**src/rtl/spi_aes_master.sv**
```systemverilog
// spi_aes_master: initiator side of the serial AES link.
//   Accepts a parallel key and ciphertext block on a single-cycle start and
//   sends them LSB-first as one frame: block[0..127] first, then key[0..N-1].
//   After a fixed compute window it shifts in the 128-bit result and presents
//   it in parallel with a one-cycle done pulse. One transaction at a time.
// Parameters: N (key width, frame = 128+N bits), WAIT_CYCLES (>= 1, cycles
//   between the last outbound bit and the first result sample).
// Ports:
//   clk, reset      system/bit clock, synchronous active-high reset
//   start           request, honoured only in IDLE
//   key, block      operands, sampled on the accepted start cycle
//   miso            serial result from the peripheral (sampled on posedge)
//   mosi            serial data to the peripheral
//   cs_n, spi_en    frame select (active low) and peripheral enable
//   busy, done      transaction in flight / one-cycle result-valid pulse
//   result          decrypted block, held until the next completed frame
// Optional: define SPI_AES_MASTER_FRAMECNT_EN to add frame_count[15:0], a
//   wrapping count of completed frames.
module spi_aes_master #(
  parameter int unsigned N           = 128,
  parameter int unsigned WAIT_CYCLES = 22
) (
  input  logic           clk,
  input  logic           reset,
  input  logic           start,
  input  logic [N-1:0]   key,
  input  logic [127:0]   block,
  input  logic           miso,
  output logic           mosi,
  output logic           cs_n,
  output logic           spi_en,
  output logic           busy,
  output logic           done,
  output logic [127:0]   result
`ifdef SPI_AES_MASTER_FRAMECNT_EN
  ,
  output logic [15:0]    frame_count
`endif
);

  localparam int unsigned RES_W   = 128;
  localparam int unsigned BLK_W   = 128;
  localparam int unsigned FRAME_W = BLK_W + N;
  localparam int unsigned CNT_W   = $clog2(FRAME_W + WAIT_CYCLES + RES_W);

  typedef enum logic [2:0] {
    S_IDLE, S_PRE, S_SHIFT_OUT, S_WAIT, S_SHIFT_IN, S_DONE
  } state_e;

  state_e               state_q, state_d;
  logic [CNT_W-1:0]     cnt_q, cnt_d;
  logic [FRAME_W-1:0]   shreg_q, shreg_d;
  logic [RES_W-1:0]     cap_q, cap_d;
  logic [RES_W-1:0]     result_q, result_d;
  logic                 mosi_q, mosi_d;
  logic                 cs_n_q, cs_n_d;
  logic                 spi_en_q, spi_en_d;
  logic                 busy_q, busy_d;
  logic                 done_q, done_d;

  logic so_last, wt_last, si_last;

  assign so_last = (cnt_q == CNT_W'(FRAME_W - 1));
  assign wt_last = (cnt_q == CNT_W'(WAIT_CYCLES - 1));
  assign si_last = (cnt_q == CNT_W'(RES_W - 1));

  // State register
  always_ff @(posedge clk) begin
    if (reset) state_q <= S_IDLE;
    else       state_q <= state_d;
  end

  // Next-state logic
  always_comb begin
    state_d = state_q;
    unique case (state_q)
      S_IDLE:      if (start)   state_d = S_PRE;
      S_PRE:                    state_d = S_SHIFT_OUT;
      S_SHIFT_OUT: if (so_last) state_d = S_WAIT;
      S_WAIT:      if (wt_last) state_d = S_SHIFT_IN;
      S_SHIFT_IN:  if (si_last) state_d = S_DONE;
      S_DONE:                   state_d = S_IDLE;
      default:                  state_d = S_IDLE;
    endcase
  end

  // Output decode from the next state so the registered pins line up with state_q
  always_comb begin
    mosi_d   = 1'b0;
    cs_n_d   = 1'b1;
    spi_en_d = 1'b0;
    busy_d   = 1'b0;
    done_d   = 1'b0;
    unique case (state_d)
      S_PRE, S_WAIT, S_SHIFT_IN: begin
        cs_n_d   = 1'b0;
        spi_en_d = 1'b1;
        busy_d   = 1'b1;
      end
      S_SHIFT_OUT: begin
        cs_n_d   = 1'b0;
        spi_en_d = 1'b1;
        busy_d   = 1'b1;
        mosi_d   = shreg_q[0];
      end
      S_DONE: begin
        busy_d = 1'b1;
        done_d = 1'b1;
      end
      default: ;
    endcase
  end

  // Datapath next values
  always_comb begin
    cnt_d    = '0;
    shreg_d  = shreg_q;
    cap_d    = cap_q;
    result_d = result_q;
    // counting states only exit on their terminal count, so staying put means count on
    if ((state_d == state_q) &&
        (state_q == S_SHIFT_OUT || state_q == S_WAIT || state_q == S_SHIFT_IN))
      cnt_d = cnt_q + CNT_W'(1);
    if (state_q == S_IDLE && start)
      shreg_d = {key, block};
    else if (state_d == S_SHIFT_OUT)
      shreg_d = shreg_q >> 1;
    // first received bit ends up in bit 0 after 128 right shifts
    if (state_q == S_SHIFT_IN)
      cap_d = {miso, cap_q[RES_W-1:1]};
    if (state_q == S_SHIFT_IN && state_d == S_DONE)
      result_d = cap_d;
  end

  // Datapath and output registers
  always_ff @(posedge clk) begin
    if (reset) begin
      cnt_q    <= '0;
      shreg_q  <= '0;
      cap_q    <= '0;
      result_q <= '0;
      mosi_q   <= 1'b0;
      cs_n_q   <= 1'b1;
      spi_en_q <= 1'b0;
      busy_q   <= 1'b0;
      done_q   <= 1'b0;
    end else begin
      cnt_q    <= cnt_d;
      shreg_q  <= shreg_d;
      cap_q    <= cap_d;
      result_q <= result_d;
      mosi_q   <= mosi_d;
      cs_n_q   <= cs_n_d;
      spi_en_q <= spi_en_d;
      busy_q   <= busy_d;
      done_q   <= done_d;
    end
  end

  assign mosi   = mosi_q;
  assign cs_n   = cs_n_q;
  assign spi_en = spi_en_q;
  assign busy   = busy_q;
  assign done   = done_q;
  assign result = result_q;

`ifdef SPI_AES_MASTER_FRAMECNT_EN
  logic [15:0] fcnt_q, fcnt_d;

  // Completed-frame counter; wraps naturally at 16 bits
  always_comb begin
    fcnt_d = fcnt_q;
    if (state_q == S_DONE) fcnt_d = fcnt_q + 16'(1);
  end

  always_ff @(posedge clk) begin
    if (reset) fcnt_q <= '0;
    else       fcnt_q <= fcnt_d;
  end

  assign frame_count = fcnt_q;
`endif

endmodule

```
**config.mk**
```make
export PLATFORM = ihp-sg13g2
export DESIGN_NAME = spi_aes_master
export DESIGN_NICKNAME = d
export VERILOG_FILES = /design/src/rtl/spi_aes_master.sv
export SDC_FILE = /design/constraint.sdc
export NUM_CORES = 1
export LEC_CHECK = 0
export BUFFER_PORTS_ARGS = -buffer_cell sg13g2_buf_4
export CAP_MARGIN = 5
export CORE_ASPECT_RATIO = 0.8
export CORE_MARGIN = 20
export CORE_UTILIZATION = 47
export CTS_BUF_LIST = sg13g2_buf_16
export DETAILED_ROUTE_END_ITERATION = 6
export PLACE_DENSITY = 0.7
export SLEW_MARGIN = 20
export SYNTH_ARGS = -nofsm -noshare
export SYNTH_HDL_FRONTEND = slang
export SYNTH_SLANG_ARGS = --single-unit
```
**constraint.sdc**
```tcl
create_clock -name clk -period 3.3 [get_ports clk]
set_input_delay 0.99 -clock clk [delete_from_list [all_inputs] [get_ports clk]]
set_output_delay 0.99 -clock clk [all_outputs]
set_load 0.005 [all_outputs]
```
# Word-level counts from Yosys, hierarchy flattened
# Index checks and enable logic that the tools add are counted.
# Widths: inputs -> output; s select.
# word_totals
ramBits	0
romBits	0
register_bits	529
latch_bits	0
output_inout_bits	133
elab_cells	49
in_bits	260
mem_count	0
# op_classes
n_mul	0
bitwise	2
muxes	12
n_addsub	1
n_eq_ne	13
shifts	0
magnitude_cmp	0
n_div	0
reduce_logical	11
# ops
operator	n
$mux 256	2
$mux 128	1
$pmux 3 s5	1
$eq 3x2->1 const B	4
$mux 3	4
$add 9x1->9 const B	1
$eq 3x3->1 const B	3
$eq 9x5->1 const B	1
$eq 9x7->1 const B	1
$eq 9x8->1 const B	1
$eq 3x1->1 const B	2
$reduce_or 5->1	1
$mux 1	4
$reduce_or 2->1	2
$reduce_or 4->1	1
$eq 3x3->1	1
$logic_and 1x1->1	3
$logic_not 3->1	1
$logic_or 1x1->1	2
$not 1->1	2
$reduce_bool 2->1	1

# Longest topological paths before layout
# Gate-level depths: netlist of the first run.
# depth
word_depth	7
mapped_depth	10
depth_no_buf	4

# Least setup slack after synthesis of the first run
# No wires, ideal clock.
# synth_timing
path_kind	input to register
startpoint	in start
endpoint	reg shreg_q[0]
setup_slack_ns	1.530
path_buffers	3
required_time_ns	3.162
arrival_ns	1.632
path_stages	7
setup_ns	0.138
cell_sequence	or3_1 > and3_1 > o21ai_1 > buf_8 > buf_16 > buf_8 > a221oi_1
# synth_between
elab_chain_cells	4
word_cells_on_any_way	6
cone_classes	eq/ne (1); mux (3); reduce/logical (2)
# synth_rtl
item	line	rtl
from (decl)	25	input logic start,
$mux 3	77	S_IDLE: if (start) state_d = S_PRE;
$pmux 3 s5	76	unique case (state_q)
$eq 3x2->1	126	else if (state_d == S_SHIFT_OUT)
$reduce_bool 2->1 (no line)	n/a	
to (signal assigned)	149	shreg_q <= shreg_d;
to (decl)	52	logic [FRAME_W-1:0] shreg_q, shreg_d;
# Several ways; a longest one is shown, not always the timed one.
# A chain may end at the register's enable or synchronous reset.

# Worst setup path after layout of the first run
# layout_timing
startpoint	reg cnt_q[0]
endpoint	reg result_q[12], in the netlist result[12]
# layout_between
elab_chain_cells	5
word_cells_on_any_way	9
cone_classes	eq/ne (4); mux (4); reduce/logical (1)
# layout_rtl
item	line	rtl
from (decl)	51	logic [CNT_W-1:0] cnt_q, cnt_d;
from (signal assigned)	148	cnt_q <= cnt_d;
$eq 9x7->1, or another cell as far along	65	assign si_last = (cnt_q == CNT_W'(RES_W - 1));
$mux 3, on equally long branches	81, 79, 80	
$pmux 3 s5 (*)	76	
$eq 3x3->1 (*)	131	if (state_q == S_SHIFT_IN && state_d == S_DONE)
$logic_and 1x1->1 (*)	131	
to (signal assigned)	151	result_q <= result_d;
to (decl)	54	logic [RES_W-1:0] result_q, result_d;
# Every way passes the cells marked *; elsewhere a longest branch is shown, timed or not.

==> results.md, run 1 <==
- Initial Util: 0.4779
- Final setup TNS: 0 ps
- Failing checks: max-fanout violations
- N_diodes: 0
- Clk pwr share: 0.380
- Worst EP arrival: 2510 ps
- Clock buffer depth: 3
- Die area: 0.1190 mm^2
- WHS: 300.9 ps
- GRT Overall Usage: 0.1004
- Final core area utilization: 0.6254
- Pin count of the biggest net entering global routing: 17
- Final min period: 2323 ps
- Unrepaired setup endpoints after global routing: false
- PwrDens: around 290 mW/mm^2
- # Taps: 0
- Vias in the first global route: between 20,000 and 25,000
- Hold Fails Final Rpt: 0
- Buffers on Ports: about 400
- Setup crit end kind: flop
- Initial antenna violation count: 0
- Post-layout power: roughly 0.016 W
- Wl on Metal2: around 56 mm
- Worst path required time: roughly 3500 ps
- Synth area leader: dfrbpq_1
- Cts bufs inserted: 83
- Ys flop type: dfrbpq_1
- WL/cell: approximately 27 um
- Die width: about 380 um
- Status: complete, but fails checks
- Vias: 20,423
- Crit-path leading delay family: buffers and inverters
- Setup Viol. Count Final: 0
- Cells after Synth: 2,394
- Most used routing layer in global routing: Metal2
- WL Metal4: 3.228 mm
- CTS root buf: buf_16
- Max-slew violations: 0
- Post-DP HPWL: roughly 76 mm
- DRT antenna net count: 0
- Placed cell area: 0.05272 mm^2
- CP Class: reg2reg
- Design Area, Final: roughly 0.057 mm^2
- Leak Pwr: ~2500 nW
- Most used cell, CP: buf_1
- Clk slew on worst S/H paths: about 20 ps
- Global route overflow: 0
- CP max stage delay: between 300 and 400 ps
- # resized after CTS: 0
- Comb power frac: 0.061
- Clock skew: 6.631 ps
- Slew @ Worst Pin: roughly 1000 ps
- CTS tree: done
- CP Buf/Inv Count: 6
- Sw Share: 0.1620
- Gpl congestion: roughly 0.50
- # IOs: between 300 and 400
- Worst-Skew Late Latency: about 320 ps
- Internal power: 0.01379 W
- Drt total wl: about 94 mm
- Postcts setup bufs: 0
- Drt drc: 0
- Synth top area share: 0.5925
- Avg Cell Area, Syn: 18.23 um^2
- DR vias/cell: roughly 5.8
- Clock tree sinks: 528
- Ys Warns: 1
- Die H: roughly 310 um
- CTS H-tree depth: 4
- CP Max Fanout: 8
- Metal3 Wirelength: between 30 and 40 mm
- CP startpoint kind: flop
- Synthesis-to-layout area growth: 30.84%
- Core Rows: a little over 70
- Crit-path slowest cell: nor3_2
- Hold Crit Class: reg2reg
- First DRT Iteration DRCs: 1,261
- Post-CTS Hold Fix Bufs: 0
- Final Net Count: between 3,000 and 4,000
- GR Util Metal4: 0.003379
- Max VDD drop: between 6000 and 7000 uV
- Drt pass-1 iters: 5
- Metal3 Usage GRT: 0.1387
- Period utilization: 0.7041
- Register area share after synthesis: 0.5925
- Seq pwr share: 0.560
- Core area: 0.09134 mm^2
- Share of layout cells above drive strength 1: 0.1442
- Synth cell count leaders: dfrbpq_1 (528), o21ai_1 (384), nand2_1 (263), a21oi_1 (260), inv_1 (260)
- Pins over their fanout limit: 1
- Rel. slew slack: 0.5985
- Metal2 GRT Util: 0.2731
- Synthesized flop and latch total: roughly 530
- Synth top area cells: dfrbpq_1 (59%), a221oi_1 (8.5%), o21ai_1 (8.0%)
- Post-Syn Area: ~0.044 mm^2
- First-pass GRT wire length: around 140 mm
- Net Switching: around 0.0027 W
- Crit-path cells: nand4_1, nor3_2, buf_1, buf_1, buf_1, buf_1, buf_1, buf_1, nand3_1, a21oi_1
- Count leader, synth: dfrbpq_1
- Netlist cell types: 31
- Highest clock rate: between 400 and 500 MHz
- Max-cap violations: 0
per-layer routing:
layer,up-vias,part of all wire
Metal5,-,0.00056
Metal3,482,0.38
Metal4,8,0.034
Metal2,9346,0.59
Metal1,10587,-
power by group through the flow:
stage	Combinational (W)	Sequential, W	Clock (W)
6_report	0.000998	0.00921	0.00625
5_1_grt	0.00111	0.00923	0.00654
4_1_cts	0.000982	0.00921	0.00630
3_5_place_dp	0.000973	0.00928	0
3_3_place_gp	0.000940	0.00927	0
2_1_floorplan	0.000712	0.00926	0
sequential cells by signal, summed over array words and instances, names as in the netlist:
name	count
mosi	1
done	1
spi_en	1
busy	1
shreg_q	256
cs_n	1
result	128
cap_q	127
cnt_q	9
state_q	3
final timing paths:
| kind | cells past startpoint | to | start | slack, ps |
|---|---|---|---|---|
| hold reg to reg | 2 | shreg_q[69] | shreg_q[70] | 300 |
| hold / removal | 2 | shreg_q[69] | shreg_q[70] | 300 |
| setup reg to reg | 10 | result[12] | cnt_q[0] | 980 |
| setup / recovery | 10 | result[12] | cnt_q[0] | 980 |
cells in the final DEF, fill, tap and decap left out, drive strengths merged:
cell    instances
a21oi         260
a221oi        256
a22oi           2
and2            2
and3            1
and4            2
buf           841
dfrbpq        528
inv           260
nand2         263
nand2b          1
nand3         133
nand3b          1
nand4           1
nor2           14
nor2b           4
nor3            7
nor4            4
o21ai         384
or2             4
or3             5
or4             1
tiehi         528
xnor2           3
xor2            4
worst reg2reg max path: stages (launching register included):
cell and delay, ps:
dfrbpq_1 240, nand4_1 240, nor3_2 330, buf_1 240
buf_1 190, buf_1 190, buf_1 160, buf_1 170
buf_1 200, nand3_1 130, a21oi_1 110
per-stage QoR:
stage	worst slack (ps)	std cells
floorplan	1530	2921
global placement	900.8	3412
detailed placement	840.5	3412
CTS	984.1	3509
global route	732.8	3509
finish	976.6	3509
layout make-up:
class | count | area, um^2
fill | 4504 | 34220
tie | 528 | 3832
multi-input combinational | 1352 | 13260
timing repair buffer | 744 | 8344
inverter | 260 | 1415
sequential | 528 | 25870
clock buffer | 97 | 4400
kinds of logic after synthesis:
family,Yosys count,share of synthesized area
XOR/XNOR,7,0.002328
buffers and inverters,513,0.1035
flip-flops,528,0.5925
AND/OR/NAND/NOR,443,0.08197
other,1,0.0001663
AO/OA/AOI/OAI,902,0.2195
No activity file was read; power rests on OpenSTA's default activity.
==> run 2: changes to the inputs <==
Settings changed: PLACE_DENSITY 0.7 to 0.73.
Clock period 3.3 ns to 2.1 ns, I/O delays scaled along.
==> run 2 against run 1 <==
Net effect:
- fmax up 26%
- largest cell class unchanged
- non-clock buffer count up 21
- via count up 1.3%
- sequential power up 57%
- the flow still finishes with violations (max-fanout violations)
- critical path depth down 3
==> results.md, run 2 (synthesis results as in run 1) <==
- Status: complete, but fails checks
- Failing checks: max-fanout violations
- Worst path required time: 2290 ps (-1200 ps)
- Metal3 Wirelength: 37.19 mm (+4.9%)
- Wl on Metal2: 55.72 mm (+0.14%)
- Placed cell area: 0.05303 mm^2 (+0.59%)
- Drt drc: 0 (unchanged)
- PwrDens: 451.4 mW/mm^2 (+57%)
- Vias in the first global route: 21,225 (+3.1%)
- Unrepaired setup endpoints after global routing: false
- Commonest non-fill, non-tap cells in the layout: dfrbpq_1 (528), tiehi (528), buf_4 (400)
- Clk slew on worst S/H paths: 20 ps (about the same)
- Max-slew violations: 0 (unchanged)
- Max reg flops: 256 (unchanged)
- Cts bufs inserted: 83 (unchanged)
- First-pass GRT wire length: 147.3 mm (+2.1%)
- CP startpoint kind: flop
- CP Max Fanout: 8 (unchanged)
- Buffers on Ports: 392 (unchanged)
- Worst slack at placement: 164.3 ps (-676.2 ps)
- Setup Viol. Count Final: 0 (unchanged)
- WL Metal4: 3.447 mm (+6.8%)
- Post-Layout Cell Count: 3,530 (+0.60%)
- Worst EP arrival: 2030 ps (-480 ps)
- Hold Fails Final Rpt: 0 (unchanged)
- Most used cell, CP: buf_1
- Initial Util: 0.4779 (unchanged)
- Drt pass-1 iters: 5 (unchanged)
- Die width: 380.7 um (unchanged)
- DRT antenna net count: 0 (unchanged)
- Highest clock rate: 542.2 MHz (+26%)
- Post-DP HPWL: 77.26 mm (+1.7%)
- Initial antenna violation count: 0 (unchanged)
- Die area: 0.1190 mm^2 (unchanged)
- First DRT Iteration DRCs: 1,503 (+19%)
- Vias: 20,689 (+1.3%)
- Crit-path slowest cell: or3_1
- Post-CTS Hold Fix Bufs: 0 (unchanged)
- Global route overflow: 0 (unchanged)
- Rel. slew slack: 0.8693 (+0.2707)
- Clock tree sinks: 528 (unchanged)
- Design Area, Final: 0.05743 mm^2 (+0.54%)
- # Taps: 0 (unchanged)
- CP Buf/Inv Count: 3 (-3)
- Period utilization: 0.8782 (+0.1742)
- FILL cells: 4,412 (-2.0%)
- Die H: 312.6 um (unchanged)
- Worst-Skew Late Latency: 330 ps (about the same)
- Inst Count DP: 3,433 (+0.62%)
- Final setup TNS: 0 ps (unchanged)
- Pins over their fanout limit: 1 (unchanged)
- N_diodes: 0 (unchanged)
- CP Class: reg2reg
- CTS root buf: buf_16
- # IOs: 393 (unchanged)
- Pin count of the biggest net entering global routing: 17 (unchanged)
- Crit-path cells: nand4_1, or3_1, o21ai_1, buf_8, buf_1, buf_1, a221oi_1
- WL/cell: 27.30 um (+1.5%)
- GRT Overall Usage: 0.1029 (+0.002419)
- Final min period: 1844 ps (-479.1 ps)
- # resized after CTS: 0 (unchanged)
- Max VDD drop: 6384 uV (-5.4%)
- Share of layout cells above drive strength 1: 0.1518 (+0.007641)
- Final Net Count: 3,778 (+0.56%)
- Clock skew: 6.203 ps (-0.4277 ps)
- Slew @ Worst Pin: 327.8 ps (-678.8 ps)
- Drt total wl: 96.38 mm (+2.1%)
- CTS H-tree depth: 4 (unchanged)
- Hold Crit Class: reg2reg
- Clock buffer depth: 3 (unchanged)
- Multi-input logic area: 0.01326 mm^2 (unchanged)
- Register area: 0.02587 mm^2 (unchanged)
- Core Rows: 71 (unchanged)
- Top reg by flops: shreg_q
- CP max stage delay: 320 ps (about the same)
- Postcts setup bufs: 0 (unchanged)
- Gpl congestion: 0.5034 (+0.18%)
- Setup WS post-layout: 255.7 ps (-720.9 ps)
- Core area: 0.09134 mm^2 (unchanged)
- Setup crit end kind: flop
- Synthesis-to-layout area growth: 31.55%
- Leak Pwr: 2540 nW (about the same)
- Crit-path leading delay family: simple AND/OR/NAND/NOR gates
- Post-layout power: 0.02592 W (+58%)
- DR vias/cell: 5.861 (+0.70%)
- Max-cap violations: 0 (unchanged)
- CTS tree: done
[run 2: cell count changes in the layout (fill, tap and decap cells not counted), sizes merged]
cell	delta
buf	+21
[run 2: path summary, 6_finish.rpt]
check | startpoint | endpoint | slack (ps) | cells after the start
worst max-delay path | cnt_q[2] | shreg_q[56] | 260 | 7
worst min-delay path | shreg_q[68] | shreg_q[67] | 300 | 2
worst max register to register | cnt_q[2] | shreg_q[56] | 260 | 7
worst min register to register | shreg_q[68] | shreg_q[67] | 300 | 2
[run 2: tightest hold or removal path: cells and delay by family, from the launching register on]
family | cells | cell delay (ps)
AO/OA/AOI/OAI | 1 | 60
buffers and inverters | 1 | 40
flip-flops | 1 | 160
[run 2: cell type report]
cell class,count,area share
Tie cell,528,0.06673
Multi-Input combinational cell,1352,0.2309
Clock buffer,97,0.07662
Inverter,260,0.02464
Timing Repair Buffer,765,0.1507
Sequential cell,528,0.4504
[run 2: power by group]
part / total [W] / switching (W) / internal, W
combinational: 0.00162 / 0.000997 / 0.000622
clock: 0.00982 / 0.00313 / 0.00670
sequential: 0.0145 / 0.0000982 / 0.0144
total: 0.0259 / 0.00422 / 0.0217
[run 2: layer usage]
| metal | GRT usage | part of all wire | vias to the layer above |
|---|---|---|---|
| Metal5 | 0 | 0.00019 | - |
| Metal4 | 0.002851 | 0.036 | 6 |
| Metal3 | 0.1465 | 0.39 | 578 |
| Metal2 | 0.2748 | 0.58 | 9502 |
| Metal1 | - | - | 10603 |
[run 2: through the flow]
step	hold WS [ps]	util
6_report	297.1	0.6287
5_1_grt	307.3	0.6287
4_1_cts	278.5	0.6287
3_5_place_dp	291.5	0.5806
3_3_place_gp	286.8	0.5806
2_1_floorplan	261.8	-
==> run 3: changes to the inputs <==
Settings changed: CORE_ASPECT_RATIO 0.8 to not set.
==> run 3 against run 2 <==
Net effect:
- the run still ends with max-fanout violations unresolved
- global-route usage increased by 0.14 points
- register-to-register slack about the same
- worst setup slack improved by 2.0 ps
==> results.md, run 3 (synthesis results as in run 1) <==
- Status: complete, but fails checks
- Failing checks: max-fanout violations
- # resized after CTS: 0 (unchanged)
- FILL cells: 4,376 (-0.82%)
- Pin count of the biggest net entering global routing: 17 (unchanged)
- Net Switching: 0.004229 W (+0.19%)
- Placed cell area: 0.05315 mm^2 (+0.24%)
- Worst path required time: 2300 ps (about the same)
- Max-slew violations: 0 (unchanged)
- GR Util Metal4: 0.002388 (-0.0004634)
- Initial antenna violation count: 0 (unchanged)
- Drt total wl: 97.16 mm (+0.82%)
- Clk pwr share: 0.378 (about the same)
- Core area: 0.09088 mm^2 (-0.50%)
- Reg-to-Reg End: result[61]
- Crit path launch: cnt_q[0]
- Die width: 344.8 um (-9.4%)
- Clock buffer depth: 3 (unchanged)
- Worst EP arrival: 2040 ps (about the same)
- WHS: 292.0 ps (-5.099 ps)
- Rel. slew slack: 0.8369 (-0.03241)
- Share of layout cells above drive strength 1: 0.1499 (-0.001982)
- Top reg by flops: shreg_q
- Commonest non-fill, non-tap cells in the layout: dfrbpq_1 (528), tiehi (528), buf_4 (401)
- Clock skew: 9.800 ps (+3.597 ps)
- CP startpoint kind: flop
- Gpl congestion: 0.5597 (+11%)
- CTS root buf: buf_16
- Buffers on Ports: 392 (unchanged)
- CP Max Fanout: 8 (unchanged)
- Vias: 20,489 (-0.97%)
- Clock tree sinks: 528 (unchanged)
- R2R Setup Slk: 260 ps (about the same)
- CTS H-tree depth: 4 (unchanged)
- Hold Fails Final Rpt: 0 (unchanged)
- Vias in the first global route: 21,175 (-0.24%)
- Seq pwr share: 0.558 (about the same)
- GRT Overall Usage: 0.1042 (+0.001365)
- Highest clock rate: 542.8 MHz (+0.11%)
- Metal2 GRT Util: 0.2537 (-0.02109)
- Drt drc: 0 (unchanged)
- Post-CTS Hold Fix Bufs: 0 (unchanged)
- Synthesis-to-layout area growth: 31.85%
- Final Net Count: 3,798 (+0.53%)
- First DRT Iteration DRCs: 1,197 (-20%)
- Post-layout power: 0.02594 W (about the same)
- Setup Viol. Count Final: 0 (unchanged)
- Unrepaired setup endpoints after global routing: false
- Drt pass-1 iters: 5 (unchanged)
- Design Area, Final: 0.05755 mm^2 (+0.22%)
- # IOs: 393 (unchanged)
- Setup crit end kind: flop
- Die area: 0.1189 mm^2 (-0.13%)
- WL/cell: 27.37 um (+0.25%)
- Die H: 344.8 um (+10%)
- Final min period: 1842 ps (-1.978 ps)
- Sw Share: 0.1630 (+0.0002326)
- Core Rows: 79 (+11%)
- Slew @ Worst Pin: 409.1 ps (+81.27 ps)
- Internal power: 0.02170 W (about the same)
- Max VDD drop: 7037 uV (+10%)
- Postcts setup bufs: 0 (unchanged)
- Setup WS post-layout: 257.7 ps (+1.978 ps)
- Clk slew on worst S/H paths: 20 ps (about the same)
- N_diodes: 0 (unchanged)
- # Taps: 0 (unchanged)
- Worst-Skew Late Latency: 340 ps (about the same)
- Initial Util: 0.4804 (+0.002414)
- Worst r2r path cells: 8 (+1)
- CTS tree: done
- First-pass GRT wire length: 147.1 mm (-0.11%)
- Most used routing layer in global routing: Metal2
- Metal3 Usage GRT: 0.1691 (+0.02252)
- PwrDens: 450.6 mW/mm^2 (-0.18%)
- Pins over their fanout limit: 1 (unchanged)
- Final setup TNS: 0 ps (unchanged)
- Post-DP HPWL: 77.44 mm (+0.24%)
- Global route overflow: 0 (unchanged)
- Hold Crit Class: reg2reg
- Max-cap violations: 0 (unchanged)
- DRT antenna net count: 0 (unchanged)
- Leak Pwr: 2493 nW (-1.8%)
- Comb power frac: 0.063 (about the same)
- CP endpoint: result[61]
- DR vias/cell: 5.772 (-1.5%)
- Max reg flops: 256 (unchanged)
- Worst slack at placement: 153.8 ps (-10.48 ps)
- FF-to-FF Start: cnt_q[0]
- CP Class: reg2reg
- Cts bufs inserted: 83 (unchanged)
- Period utilization: 0.8773 (-0.0009419)
-- run 3: critical path, cell delays in order, from the launching register on --
cell and delay, ps:
dfrbpq_1 240, nand4_1 260, or3_1 240, buf_1 200, buf_1 200, buf_1 170
buf_1 160, o21ai_1 120, a21oi_1 110
-- run 3: layout make-up --
cell class                      count  area, um^2  area share
Sequential cell                   528       25870      0.4494
Multi-Input combinational cell   1352       13260      0.2304
Clock buffer                       97        4400     0.07645
Tie cell                          528        3832     0.06658
Timing Repair Buffer              785        8782      0.1526
Inverter                          260        1415     0.02459
-- run 3: how the worst min path moves through the flow --
stage                 start            to  slack (ps)  cells past startpoint
3_5_place_dp    shreg_q[71]   shreg_q[70]         290                      2
2_1_floorplan    shreg_q[0]          mosi         260                      1
4_1_cts         shreg_q[84]   shreg_q[83]         280                      2
5_1_grt         shreg_q[59]   shreg_q[58]         290                      2
3_3_place_gp   shreg_q[156]  shreg_q[155]         290                      2
6_report        shreg_q[84]   shreg_q[83]         290                      2
-- run 3: per-layer routing --
metal   wire length (um)  share of wire  vias to the layer above
Metal4              2525          0.026                        6
Metal2             50730           0.52                     9373
Metal1                 -              -                    10672
Metal5                36        0.00037                        -
Metal3             43870           0.45                      438
-- run 3: per-stage QoR --
| stage | util | cells |
|---|---|---|
| 2_1_floorplan | - | 2921 |
| 5_1_grt | 0.6333 | 3550 |
| 6_report | 0.6333 | 3550 |
| 3_3_place_gp | 0.5845 | 3448 |
| 3_5_place_dp | 0.5849 | 3453 |
| 4_1_cts | 0.6333 | 3550 |
-- run 3: power groups by stage --
stage / Combinational [W] / Sequential [W] / Clock (W)
after detailed placement: 0.00159 / 0.0146 / 0
after global placement: 0.00152 / 0.0146 / 0
final: 0.00164 / 0.0145 / 0.00981
after floorplan: 0.00112 / 0.0146 / 0
after global routing: 0.00182 / 0.0145 / 0.0103
after CTS: 0.00161 / 0.0145 / 0.00991
